File: config.mk
export PLATFORM = ihp-sg13g2
export DESIGN_NAME = change_dispenser_flat
export DESIGN_NICKNAME = d
export VERILOG_FILES = /design/src/rtl/change_dispenser_if.sv /design/src/rtl/change_dispenser.sv /design/src/flat_wrapper.sv
export SDC_FILE = /design/constraint.sdc
export NUM_CORES = 1
export LEC_CHECK = 0
export BUFFER_PORTS_ARGS = -buffer_cell sg13g2_buf_2
export CORE_MARGIN = 22
export CORE_UTILIZATION = 50
export CTS_CLUSTER_SIZE = 5
export DETAILED_ROUTE_END_ITERATION = 10
export GPL_ROUTABILITY_DRIVEN = 0
export GPL_TIMING_DRIVEN = 0
export PLACE_DENSITY = 0.85
export SLEW_MARGIN = 10
export SYNTH_ARGS = -nofsm -noshare
export SYNTH_HDL_FRONTEND = slang
export SYNTH_SLANG_ARGS = --single-unit
File: constraint.sdc
create_clock -name clk -period 2.52 [get_ports clk]
set_clock_uncertainty 0.15 [all_clocks]
set_input_delay 0.504 -clock clk [delete_from_list [all_inputs] [get_ports clk]]
set_output_delay 0.504 -clock clk [all_outputs]
set_load 0.005 [all_outputs]
File: src/rtl/change_dispenser_if.sv
// change_dispenser_if: vending-FSM / hopper-side signal bundle for change_dispenser.
// master: the driver of vend/change/eject_ack (vending FSM + hopper model).
// slave:  the change_dispenser itself.
interface change_dispenser_if #(
   parameter int unsigned TOTAL_W = 16
);
   logic               vend;
   logic [2:0]         change;
   logic               eject_ack;
   logic               req_ready;
   logic               eject;
   logic               done;
   logic               busy;
   logic [2:0]         coins_left;
   logic [TOTAL_W-1:0] total_paid;
   logic               fault;

   modport master (
      output vend, change, eject_ack,
      input  req_ready, eject, done, busy, coins_left, total_paid, fault
   );

   modport slave (
      input  vend, change, eject_ack,
      output req_ready, eject, done, busy, coins_left, total_paid, fault
   );
endinterface

File: src/rtl/change_dispenser.sv
// change_dispenser: pays change out one 10 rs coin at a time through an eject/eject_ack
// handshake with the coin hopper, tracks coins still owed and a saturating paid-coin total.
// Optional hopper-timeout watchdog (WAIT_ACK timer + sticky FAULT state) is enabled by
// defining CHANGE_DISPENSER_TIMEOUT_EN; without it WAIT_ACK waits forever and fault is 0.
module change_dispenser #(
   parameter int unsigned ACK_TIMEOUT = 15,
   parameter int unsigned EJECT_GAP   = 2,
   parameter int unsigned TOTAL_W     = 16
) (
   input logic               clk,
   input logic               rst,
   change_dispenser_if.slave bus
);

   // Gap counter runs 0 .. EJECT_GAP-1.
   localparam int unsigned      GAP_W     = (EJECT_GAP > 1) ? $clog2(EJECT_GAP) : 1;
   localparam logic [GAP_W-1:0] GAP_LAST  = GAP_W'(EJECT_GAP - 1);
   localparam logic [TOTAL_W-1:0] TOTAL_MAX = {TOTAL_W{1'b1}};

   if (ACK_TIMEOUT < 2 || EJECT_GAP < 1) begin : g_bad_params
      $error("change_dispenser: ACK_TIMEOUT must be >= 2 and EJECT_GAP >= 1");
   end

   typedef enum logic [2:0] {
      StIdle,
      StEject,
      StWaitAck,
      StGap,
      StDone,
      StFault
   } state_e;

   state_e             state_q;
   logic               req_ready_q;
   logic               eject_q;
   logic               done_q;
   logic               busy_q;
   logic               fault_q;
   logic [2:0]         coins_left_q;
   logic [TOTAL_W-1:0] total_paid_q;
   logic [GAP_W-1:0]   gap_cnt_q;

`ifdef CHANGE_DISPENSER_TIMEOUT_EN
   // Timer holds (WAIT_ACK cycle number - 1); last allowed cycle is ACK_TIMEOUT-1.
   localparam int unsigned      TMR_W    = $clog2(ACK_TIMEOUT);
   localparam logic [TMR_W-1:0] TMR_LAST = TMR_W'(ACK_TIMEOUT - 1);
   logic [TMR_W-1:0] tmr_q;
`endif

   // Payout FSM; every output is registered and set together with the state it belongs to.
   always_ff @(posedge clk) begin
      if (rst) begin
         state_q      <= StIdle;
         req_ready_q  <= 1'b1;
         eject_q      <= 1'b0;
         done_q       <= 1'b0;
         busy_q       <= 1'b0;
         fault_q      <= 1'b0;
         coins_left_q <= 3'd0;
         total_paid_q <= '0;
         gap_cnt_q    <= '0;
`ifdef CHANGE_DISPENSER_TIMEOUT_EN
         tmr_q        <= '0;
`endif
      end else begin
         eject_q <= 1'b0;
         done_q  <= 1'b0;
         unique case (state_q)
            StIdle: begin
               if (bus.vend) begin
                  req_ready_q <= 1'b0;
                  busy_q      <= 1'b1;
                  if (bus.change != 3'd0) begin
                     coins_left_q <= bus.change;
                     eject_q      <= 1'b1;
                     state_q      <= StEject;
                  end else begin
                     done_q  <= 1'b1;
                     state_q <= StDone;
                  end
               end
            end
            StEject: begin
`ifdef CHANGE_DISPENSER_TIMEOUT_EN
               tmr_q   <= '0;
`endif
               state_q <= StWaitAck;
            end
            StWaitAck: begin
               // An ack in the final allowed cycle takes priority over the timeout.
               if (bus.eject_ack) begin
                  if (coins_left_q != 3'd0) begin
                     coins_left_q <= coins_left_q - 3'd1;
                  end
                  if (total_paid_q != TOTAL_MAX) begin
                     total_paid_q <= total_paid_q + TOTAL_W'(1);
                  end
                  if (coins_left_q == 3'd1) begin
                     done_q  <= 1'b1;
                     state_q <= StDone;
                  end else begin
                     gap_cnt_q <= '0;
                     state_q   <= StGap;
                  end
               end
`ifdef CHANGE_DISPENSER_TIMEOUT_EN
               else if (tmr_q == TMR_LAST) begin
                  busy_q  <= 1'b0;
                  fault_q <= 1'b1;
                  state_q <= StFault;
               end else begin
                  tmr_q <= tmr_q + TMR_W'(1);
               end
`endif
            end
            StGap: begin
               if (gap_cnt_q == GAP_LAST) begin
                  eject_q <= 1'b1;
                  state_q <= StEject;
               end else begin
                  gap_cnt_q <= gap_cnt_q + GAP_W'(1);
               end
            end
            StDone: begin
               busy_q      <= 1'b0;
               req_ready_q <= 1'b1;
               state_q     <= StIdle;
            end
            StFault: begin
               // Sticky: only rst leaves this state.
               state_q <= StFault;
            end
            default: begin
               state_q <= StIdle;
            end
         endcase
      end
   end

   assign bus.req_ready  = req_ready_q;
   assign bus.eject      = eject_q;
   assign bus.done       = done_q;
   assign bus.busy       = busy_q;
   assign bus.fault      = fault_q;
   assign bus.coins_left = coins_left_q;
   assign bus.total_paid = total_paid_q;

endmodule

File: src/flat_wrapper.sv
// flat-port wrapper written by rule: the top's interface ports become plain ports
module change_dispenser_flat 
#(
   parameter int unsigned ACK_TIMEOUT = 15,
   parameter int unsigned EJECT_GAP   = 2,
   parameter int unsigned TOTAL_W     = 16
)
  (clk, rst, bus_vend, bus_change, bus_eject_ack, bus_req_ready, bus_eject, bus_done, bus_busy, bus_coins_left, bus_total_paid, bus_fault);
  change_dispenser_if #(.TOTAL_W(TOTAL_W)) bus_i ();
  input logic clk;
  input logic rst;
  input wire logic [$bits(bus_i.vend)-1:0] bus_vend;
  input wire logic [$bits(bus_i.change)-1:0] bus_change;
  input wire logic [$bits(bus_i.eject_ack)-1:0] bus_eject_ack;
  output wire logic [$bits(bus_i.req_ready)-1:0] bus_req_ready;
  output wire logic [$bits(bus_i.eject)-1:0] bus_eject;
  output wire logic [$bits(bus_i.done)-1:0] bus_done;
  output wire logic [$bits(bus_i.busy)-1:0] bus_busy;
  output wire logic [$bits(bus_i.coins_left)-1:0] bus_coins_left;
  output wire logic [$bits(bus_i.total_paid)-1:0] bus_total_paid;
  output wire logic [$bits(bus_i.fault)-1:0] bus_fault;
  assign bus_i.vend = bus_vend;
  assign bus_i.change = bus_change;
  assign bus_i.eject_ack = bus_eject_ack;
  assign bus_req_ready = bus_i.req_ready;
  assign bus_eject = bus_i.eject;
  assign bus_done = bus_i.done;
  assign bus_busy = bus_i.busy;
  assign bus_coins_left = bus_i.coins_left;
  assign bus_total_paid = bus_i.total_paid;
  assign bus_fault = bus_i.fault;
  change_dispenser #(.ACK_TIMEOUT(ACK_TIMEOUT), .EJECT_GAP(EJECT_GAP), .TOTAL_W(TOTAL_W)) u_core (.clk(clk), .rst(rst), .bus(bus_i));
endmodule
==> metrics.txt, run 1 <==
GR peak layer Metal2; MaxCap Viol Count 0; Die ar. 0.0136 mm^2; fin area 0.00321 mm^2; Worst setup EP type flop; max-fanout violation count 0; CP Max Fanout 6; grt Metal3 use 7.55%; starting density of the core 50.6%; first-pass GRT wire length 7750 um; die width 117 um; grt total ovfl 0; Buffers on Ports 29; CTS Buf Count 5; Metal4 GRT Util 0%; status finished clean; Main synth FF type dfrbpq_1; GRT Metal2 Usage 13.7%; synthesized area 0.00264 mm^2; setup repair after global routing missed its margin false; Max Buffers Root-to-Sink 2; Unique masters post-synth 29; PD cells 279 mW/mm^2; Placed Area 0.00313 mm^2; Fmax 675 MHz; # nets final 245; Sum Neg Setup Slack 0 ns; pin count of the biggest net entering global routing 9; sequential share of the synthesized area 50.2%; post_cts resized 0; Avg Inst Size Synth 15.5 um^2; Crit-path slowest cell or4_1; hold_ws 0.152 ns; router iterations before antenna repair 4; crit-path cells buf_2 -> nand2_1 -> or4_1 -> buf_4 -> nor2_2 -> and4_1 -> a221oi_1; clk sink count 27; startpoint types primary input; crit path time final 1.48 ns; # rows 19; Gate power share 12.3%; H-tree levels 2; fin crit share 58.8%; Final Util 61.7%; worst setup path class primary input to flop; Critical Path RT 2.44 ns; wire per inst 20.5 um; Post-CTS Setup Bufs 0; post-cts hold buffer count 0; clock insertion delay at the later pin of the skew report 0.20 ns; HP Class flop to flop; initial antenna violation count 0; CTS tree done; worst vdd ir 3.03 mV; Internal Pwr Total 0.727 mW; Root Buffer buf_4; leakage 136 nW; Chip Height 117 um; Worst path max stage delay 0.23 ns; share of layout cells above drive strength 1 16.0%; Synth Register Bits 27; Post-Route WL 4860 um; P_sw 0.168 mW; DRC viols 0; Via Count 1301; TAP cells 0; Hold Vio Cnt, Final 0; Critical Path AT 1.40 ns; Syn. warnings 1; Final setup viols 0; DP Wirelength 3920 um; vias in the first global route 1282; Sw Share 18.8%; Total GRT Usage 5.12%; sequential share of power 69.1%; post-route ant nets 0; Slew Limit Fails 0; Worst-path clk slew 0.05 ns; Ports 31; relative slew slack 86.1%; routed vias/inst 5.49; ANT cells 0; core area 0.00521 mm^2; Power Total 0.896 mW; Layout area overhead 21.7%; Cells after Synth 170; clock share of power 18.6%; First DRT Iteration DRCs 75; Tightest Pin Transition 0.349 ns
-- power groups by stage --
| stage | registers [mW] | logic [mW] | clock network [mW] |
|---|---|---|---|
| 2_1_floorplan | 0.625 | 0.0724 | 0 |
| 3_3_place_gp | 0.628 | 0.103 | 0 |
| 3_5_place_dp | 0.628 | 0.109 | 0 |
| 4_1_cts | 0.619 | 0.109 | 0.173 |
| 5_1_grt | 0.621 | 0.124 | 0.191 |
| 6_report | 0.619 | 0.110 | 0.166 |
-- flip-flops by register name (all words and copies together), names as in the netlist --
register / count
u_core.bus.busy: 1
u_core.bus.coins_left: 3
u_core.bus.done: 1
u_core.bus.eject: 1
u_core.bus.req_ready: 1
u_core.bus.total_paid: 16
u_core.gap_cnt_q: 1
u_core.state_q: 3
-- critical path: cells and delay by family --
kind / cells / cell delay (ns)
simple gates: 4 / 0.65
buf+inv: 2 / 0.17
compound gates: 1 / 0.08
-- routing by layer --
metal   wire (um)  part of all wire (%)
Metal2       2700                    56
Metal3       2050                    42
Metal4        105                   2.2
Metal5          0                     0
-- worst paths after layout --
kind | start | end | slack (ns) | depth (start not counted)
max | bus_eject_ack | u_core.bus.total_paid[14] | 1.04 | 7
min | u_core.bus.req_ready | u_core.bus.req_ready | 0.15 | 2
max reg2reg | u_core.state_q[2] | u_core.bus.total_paid[14] | 1.07 | 7
min reg2reg | u_core.bus.req_ready | u_core.bus.req_ready | 0.15 | 2
-- cell usage after synthesis (2+ instances only) --
cell type  number  area [um^2]
dfrbpq_1       27         1320
nor2_1         20          145
a21oi_1        17          154
nor3_1         16          145
nand2_1        12         87.1
o21ai_1        11         99.8
inv_1          10         54.4
nor2b_1         7         63.5
nand3_1         6         54.4
buf_1           5         36.3
nand4_1         5         54.4
and4_1          4         58.1
a22oi_1         3         32.5
and2_1          3         27.2
and3_1          3         38.1
nand2b_1        3         27.2
xnor2_1         3         43.5
a221oi_1        2         29.0
mux2_1          2         36.3
or2_1           2         18.1
-- through the flow --
| step | std cells | setup slack (ns) |
|---|---|---|
| detailed placement | 231 | 0.847 |
| finish | 237 | 1.04 |
| CTS | 237 | 1.06 |
| global route | 237 | 1.00 |
| global placement | 225 | 0.879 |
| floorplan | 196 | 1.05 |
-- cell families after synthesis --
family / after synthesis / synth area share (%)
simple gates: 87 / 30.3
flops: 27 / 50.2
other cells: 2 / 0.551
compound gates: 33 / 12.0
mux: 2 / 1.38
xor+xnor: 3 / 1.65
buf+inv: 16 / 3.99
-- area by class of cell --
class	count	area, um^2
inverter	10	54.4
timing repair buffer	35	307
buffer	6	50.8
clock inverter	1	5.44
tie	28	203
multi-input combinational	125	1190
sequential	27	1320
clock buffer	5	72.6
fill	281	2000
-- placed cells by master (no fill, tap or decap), drive strengths merged, types with 3 or more instances in the layout --
cell and n:
a21oi 17, a22oi 3, and2 3, and3 3
and4 4, buf 46, dfrbpq 27, inv 11
nand2 12, nand2b 3, nand3 6, nand4 5
nor2 21, nor2b 7, nor3 17, o21ai 11
tiehi 27, xnor2 3
Power figures use the tool's default switching activity.
==> run 2, diff against run 1 <==
- clock period: 2.52 -> 1.42 ns (I/O delays scaled with it)
==> metrics.txt, run 2 (same netlist as run 1, synthesis figures left out) <==
ANT cells 0 (unchanged); Metal3 wire length 2120 um (+3.3%); max reg flops 16 (unchanged); PD cells 488 mW/mm^2 (+75%); Total GRT Usage 5.15% (+0.030 points); CP Max Fanout 8 (+2); DRC viols 0 (unchanged); wire per inst 20.5 um (about the same); Via Count 1319 (+1.4%); Max Buffers Root-to-Sink 2 (unchanged); Critical Path RT 1.34 ns (-1.10 ns); Fill cells 278 (-1.1%); most common cell after layout, fill and taps aside buf_2; Worst-path clk slew 0.05 ns (about the same); Buffers on Ports 29 (unchanged); Ports 31 (unchanged); HP Class primary input to flop; Post-Route WL 4940 um (+1.8%); first-pass GRT wire length 7800 um (+0.65%); MaxCap Viol Count 0 (unchanged); Hold Vio Cnt, Final 0 (unchanged); die width 117 um (unchanged); Layout area overhead 24.0%; max-fanout violation count 0 (unchanged); Crit-path slowest cell or4_1; routed vias/inst 5.47 (-0.30%); starting density of the core 50.6% (unchanged); initial antenna violation count 0 (unchanged); # nets final 249 (+1.6%); worst slack, placed -0.0330 ns (-0.880 ns); setup repair after global routing missed its margin true; Die ar. 0.0136 mm^2 (unchanged); crit path buf inv count 2 (unchanged); fin crit share 96.3%; TAP cells 0 (unchanged); clock insertion delay at the later pin of the skew report 0.20 ns (about the same); worst vdd ir 5.37 mV (+78%); pin count of the biggest net entering global routing 9 (unchanged); relative slew slack 87.1% (+1.0 points); Critical Path AT 1.29 ns (-0.11 ns); share of layout cells above drive strength 1 19.9% (+3.9 points); First DRT Iteration DRCs 88 (+17%); core area 0.00521 mm^2 (unchanged); WL Metal4 133 um (+27%); Final setup viols 0 (unchanged); grt total ovfl 0 (unchanged); status finished clean; DP Wirelength 3920 um (unchanged); hold_ws 0.151 ns (-0.000924 ns); vias in the first global route 1293 (+0.86%); Tightest Pin Transition 0.324 ns (-0.0250 ns); clk sink count 27 (unchanged); critical path's top delay family simple AND/OR/NAND/NOR gates; CTS tree done; router iterations before antenna repair 4 (unchanged); WL Metal2 2690 um (-0.37%); Worst setup EP type flop; CTS Buf Count 5 (unchanged); startpoint types flop; most frequent cells in the layout 30 x buf_2, 27 x tiehi, 22 x dfrbpq_1; post-route ant nets 0 (unchanged); Worst path max stage delay 0.21 ns (-0.02 ns); H-tree levels 2 (unchanged); # rows 19 (unchanged); Fmax 731 MHz; leakage 134 nW (-1.9%); crit-path cells buf_2 -> or2_1 -> or4_1 -> buf_4 -> nor2_2 -> and4_1 -> a221oi_1; crit path time final 1.37 ns; Root Buffer buf_4; post-route setup slack 0.0523 ns (-0.986 ns); worst setup path class flop to flop; Slew Limit Fails 0 (unchanged); Chip Height 117 um (unchanged)
## run 2: cell types whose count changed in the layout (fill, tap and decap cells not counted), sizes merged
cell  previous run  this run
buf             46        50
## run 2: area by class of cell
cell class / instances / area (um^2) / share of cell area (%)
clock inverters: 1 / 5.44 / 0.166
tie cells: 28 / 203 / 6.22
multi-input cells: 125 / 1200 / 36.8
clock buffers: 5 / 72.6 / 2.22
inverters: 10 / 56.2 / 1.72
flip-flops and latches: 27 / 1330 / 40.7
repair buffers: 39 / 345 / 10.5
plain buffers: 6 / 50.8 / 1.55
## run 2: path summary, 6_finish.rpt
check	end	startpoint	slack [ns]	cells after the start
worst max-delay path	u_core.bus.total_paid[14]	u_core.state_q[2]	0.05	7
worst min-delay path	u_core.bus.eject	rst	0.15	3
worst max register to register	u_core.bus.total_paid[14]	u_core.state_q[2]	0.05	7
worst min register to register	u_core.bus.req_ready	u_core.bus.req_ready	0.15	2
## run 2: where the power goes
part	switching, mW	internal, mW
Sequential	0.0221	1.08
Combinational	0.116	0.0846
Clock	0.161	0.133
Total	0.299	1.30
## run 2: repair_timing
action                                  in CTS  in global routing
gates resized for setup                      1                  8
endpoints found under the setup margin       1                  7
cloned                                       0                  0
pin swaps                                    1                  3
setup buffers                                1                  3
hold buffers                                 0                  0
## run 2: metrics by stage
stage | std cells | utilization, % | area [um^2] | power, mW | setup TNS [ns]
2_1_floorplan | 196 | - | 2830 | 1.24 | 0
3_3_place_gp | 225 | 59.3 | 3090 | 1.30 | -0.000769
3_5_place_dp | 231 | 60.2 | 3130 | 1.31 | -0.0530
4_1_cts | 238 | 61.8 | 3220 | 1.60 | 0
5_1_grt | 241 | 62.8 | 3270 | 1.67 | 0
6_report | 241 | 62.8 | 3270 | 1.59 | 0
## run 2: layer usage
layer	vias up	track usage (%)	part of all wire, %
Metal5	-	0	0
Metal4	0	0	2.7
Metal3	24	7.65	43
Metal2	562	13.7	54
Metal1	733	-	-
## run 2: tightest hold or removal path: cells and delay by family
| family | cells | cell delay, ns |
|---|---|---|
| buf+inv | 1 | 0.07 |
| simple gates | 1 | 0.08 |
| compound gates | 1 | 0.03 |
==> run 3, diff against run 2 <==
- CELL_PAD_IN_SITES_DETAIL_PLACEMENT: not set -> 1
- CELL_PAD_IN_SITES_GLOBAL_PLACEMENT: not set -> 1
- CORE_UTILIZATION: 50 -> 43
- PLACE_DENSITY: 0.85 -> 0.92
==> metrics.txt, run 3 (same netlist as run 1, synthesis figures left out) <==
Critical Path RT 1.34 ns (about the same); grt total ovfl 0 (unchanged); CP Max Fanout 6 (-2); wire per inst 23.0 um (+12%); Sum Neg Setup Slack 0 ns (unchanged); Worst setup EP type flop; Via Count 1369 (+3.8%); hold_ws 0.160 ns (+0.00895 ns); Inst Count DP 231 (unchanged); # nets final 257 (+3.2%); # rows 20 (+1); vias in the first global route 1431 (+11%); Fmax 724 MHz (-0.98%); fin area 0.00331 mm^2 (+1.4%); Buffers on Ports 29 (unchanged); crit path launch u_core.bus.total_paid[2]; DRC viols 0 (unchanged); Total GRT Usage 5.42% (+0.28 points); WL Metal2 3400 um (+26%); DP Wirelength 4350 um (+11%); die width 122 um (+4.9%); post-route ant nets 0 (unchanged); Worst-path clk slew 0.05 ns (about the same); Critical Path AT 1.30 ns (about the same); CTS Buf Count 5 (unchanged); worst setup path class flop to flop; crit path buf inv count 1 (-1); crit-path cells nand4_1 -> or4_1 -> buf_4 -> nor2_2 -> nand4_1 -> a21oi_1; Max Buffers Root-to-Sink 2 (unchanged); clock insertion delay at the later pin of the skew report 0.20 ns (about the same); router iterations before antenna repair 4 (unchanged); CTS tree done; status finished clean; PD cells 486 mW/mm^2 (-0.38%); WL Metal4 42 um (-68%); Worst path depth 6 (-1); H-tree levels 2 (unchanged); Worst path max stage delay 0.23 ns (+0.02 ns); Root Buffer buf_4; HP Class flop to flop; Slew Limit Fails 0 (unchanged); Metal3 wire length 2280 um (+7.3%); RR Endpoint u_core.bus.total_paid[15]; critical path's top delay family simple AND/OR/NAND/NOR gates; Hold Vio Cnt, Final 0 (unchanged); most common cell after layout, fill and taps aside buf_2; share of layout cells above drive strength 1 17.7% (-2.2 points); Ports 31 (unchanged); post-route setup slack 0.0387 ns (-0.0136 ns); CP endpoint u_core.bus.total_paid[15]; Chip Height 122 um (+4.9%); most frequent cells in the layout 32 x buf_2, 27 x dfrbpq_1, 27 x tiehi; Worst R2R Setup Slack 0.04 ns (about the same); clk sink count 27 (unchanged); cell mode on critical path nand4_1; leakage 145 nW (+8.4%); First DRT Iteration DRCs 70 (-20%); Placed Area 0.00313 mm^2 (unchanged); Layout area overhead 25.7%; first-pass GRT wire length 8810 um (+13%); TAP cells 0 (unchanged); Final setup viols 0 (unchanged); Die ar. 0.0150 mm^2 (+10%); Power Total 1.61 mW (+1.0%); initial antenna violation count 0 (unchanged); MaxCap Viol Count 0 (unchanged); max-fanout violation count 0 (unchanged); starting density of the core 44.8% (-5.8 points); ANT cells 0 (unchanged); Reg2Reg Depth 6 (-1); relative slew slack 86.4% (-0.64 points); Final Util 56.4% (-6.4 points); non-filler cells, final 249 (+3.3%); worst slack, placed -0.0231 ns (+0.00991 ns); startpoint types flop; max reg flops 16 (unchanged); routed vias/inst 5.50 (+0.46%); fin crit share 97.3% (+0.96 points); crit path time final 1.38 ns (+0.0136 ns); core area 0.00588 mm^2 (+13%); Post-Route WL 5720 um (+16%); Crit-path slowest cell or4_1; Tightest Pin Transition 0.340 ns (+0.0160 ns); pin count of the biggest net entering global routing 9 (unchanged); RR Startpoint u_core.bus.total_paid[2]; worst vdd ir 4.50 mV (-16%)
## run 3: changes by cell type in the layout (fill, tap and decap cells not counted), sizes merged
cell | before | now
buf | 50 | 58
## run 3: how the worst min path moves through the flow
stage | startpoint | end | slack (ns) | cells after the start
after global routing | bus_eject_ack | u_core.bus.done | 0.16 | 3
after global placement | u_core.bus.req_ready | u_core.bus.req_ready | 0.14 | 2
final | u_core.bus.total_paid[3] | u_core.bus.total_paid[3] | 0.16 | 2
after floorplan | u_core.bus.total_paid[3] | u_core.bus.total_paid[3] | 0.13 | 2
after CTS | bus_eject_ack | u_core.bus.done | 0.16 | 3
after detailed placement | u_core.bus.total_paid[3] | u_core.bus.total_paid[3] | 0.15 | 2
## run 3: cell type report
class,instances,area [um^2]
fill,431,2560
sequential,27,1320
multi-input combinational,125,1200
timing repair buffer,47,406
tie,28,203
clock buffer,5,72.6
inverter,10,56.2
buffer,6,50.8
clock inverter,1,5.44
## run 3: what timing repair did
item,CTS,global route
setup buffers,1,11
hold buffers,0,0
endpoints found under the setup margin,1,11
gates resized for setup,0,4
pin swaps,1,4
## run 3: tightest hold or removal path, stage by stage, from the launching register on
cell	delay (ns)
dfrbpq_1	0.20
a21oi_1	0.05
nor3_1	0.04
## run 3: routing by layer
metal / part of all wire [%] / track usage [%]
Metal2: 59 / 15.0
Metal3: 40 / 7.62
Metal4: 0.73 / 0
Metal5: 0 / 0
## run 3: report_power, final
part	switching (mW)	internal, mW
clock network	0.162	0.133
registers	0.0239	1.08
logic	0.126	0.0896
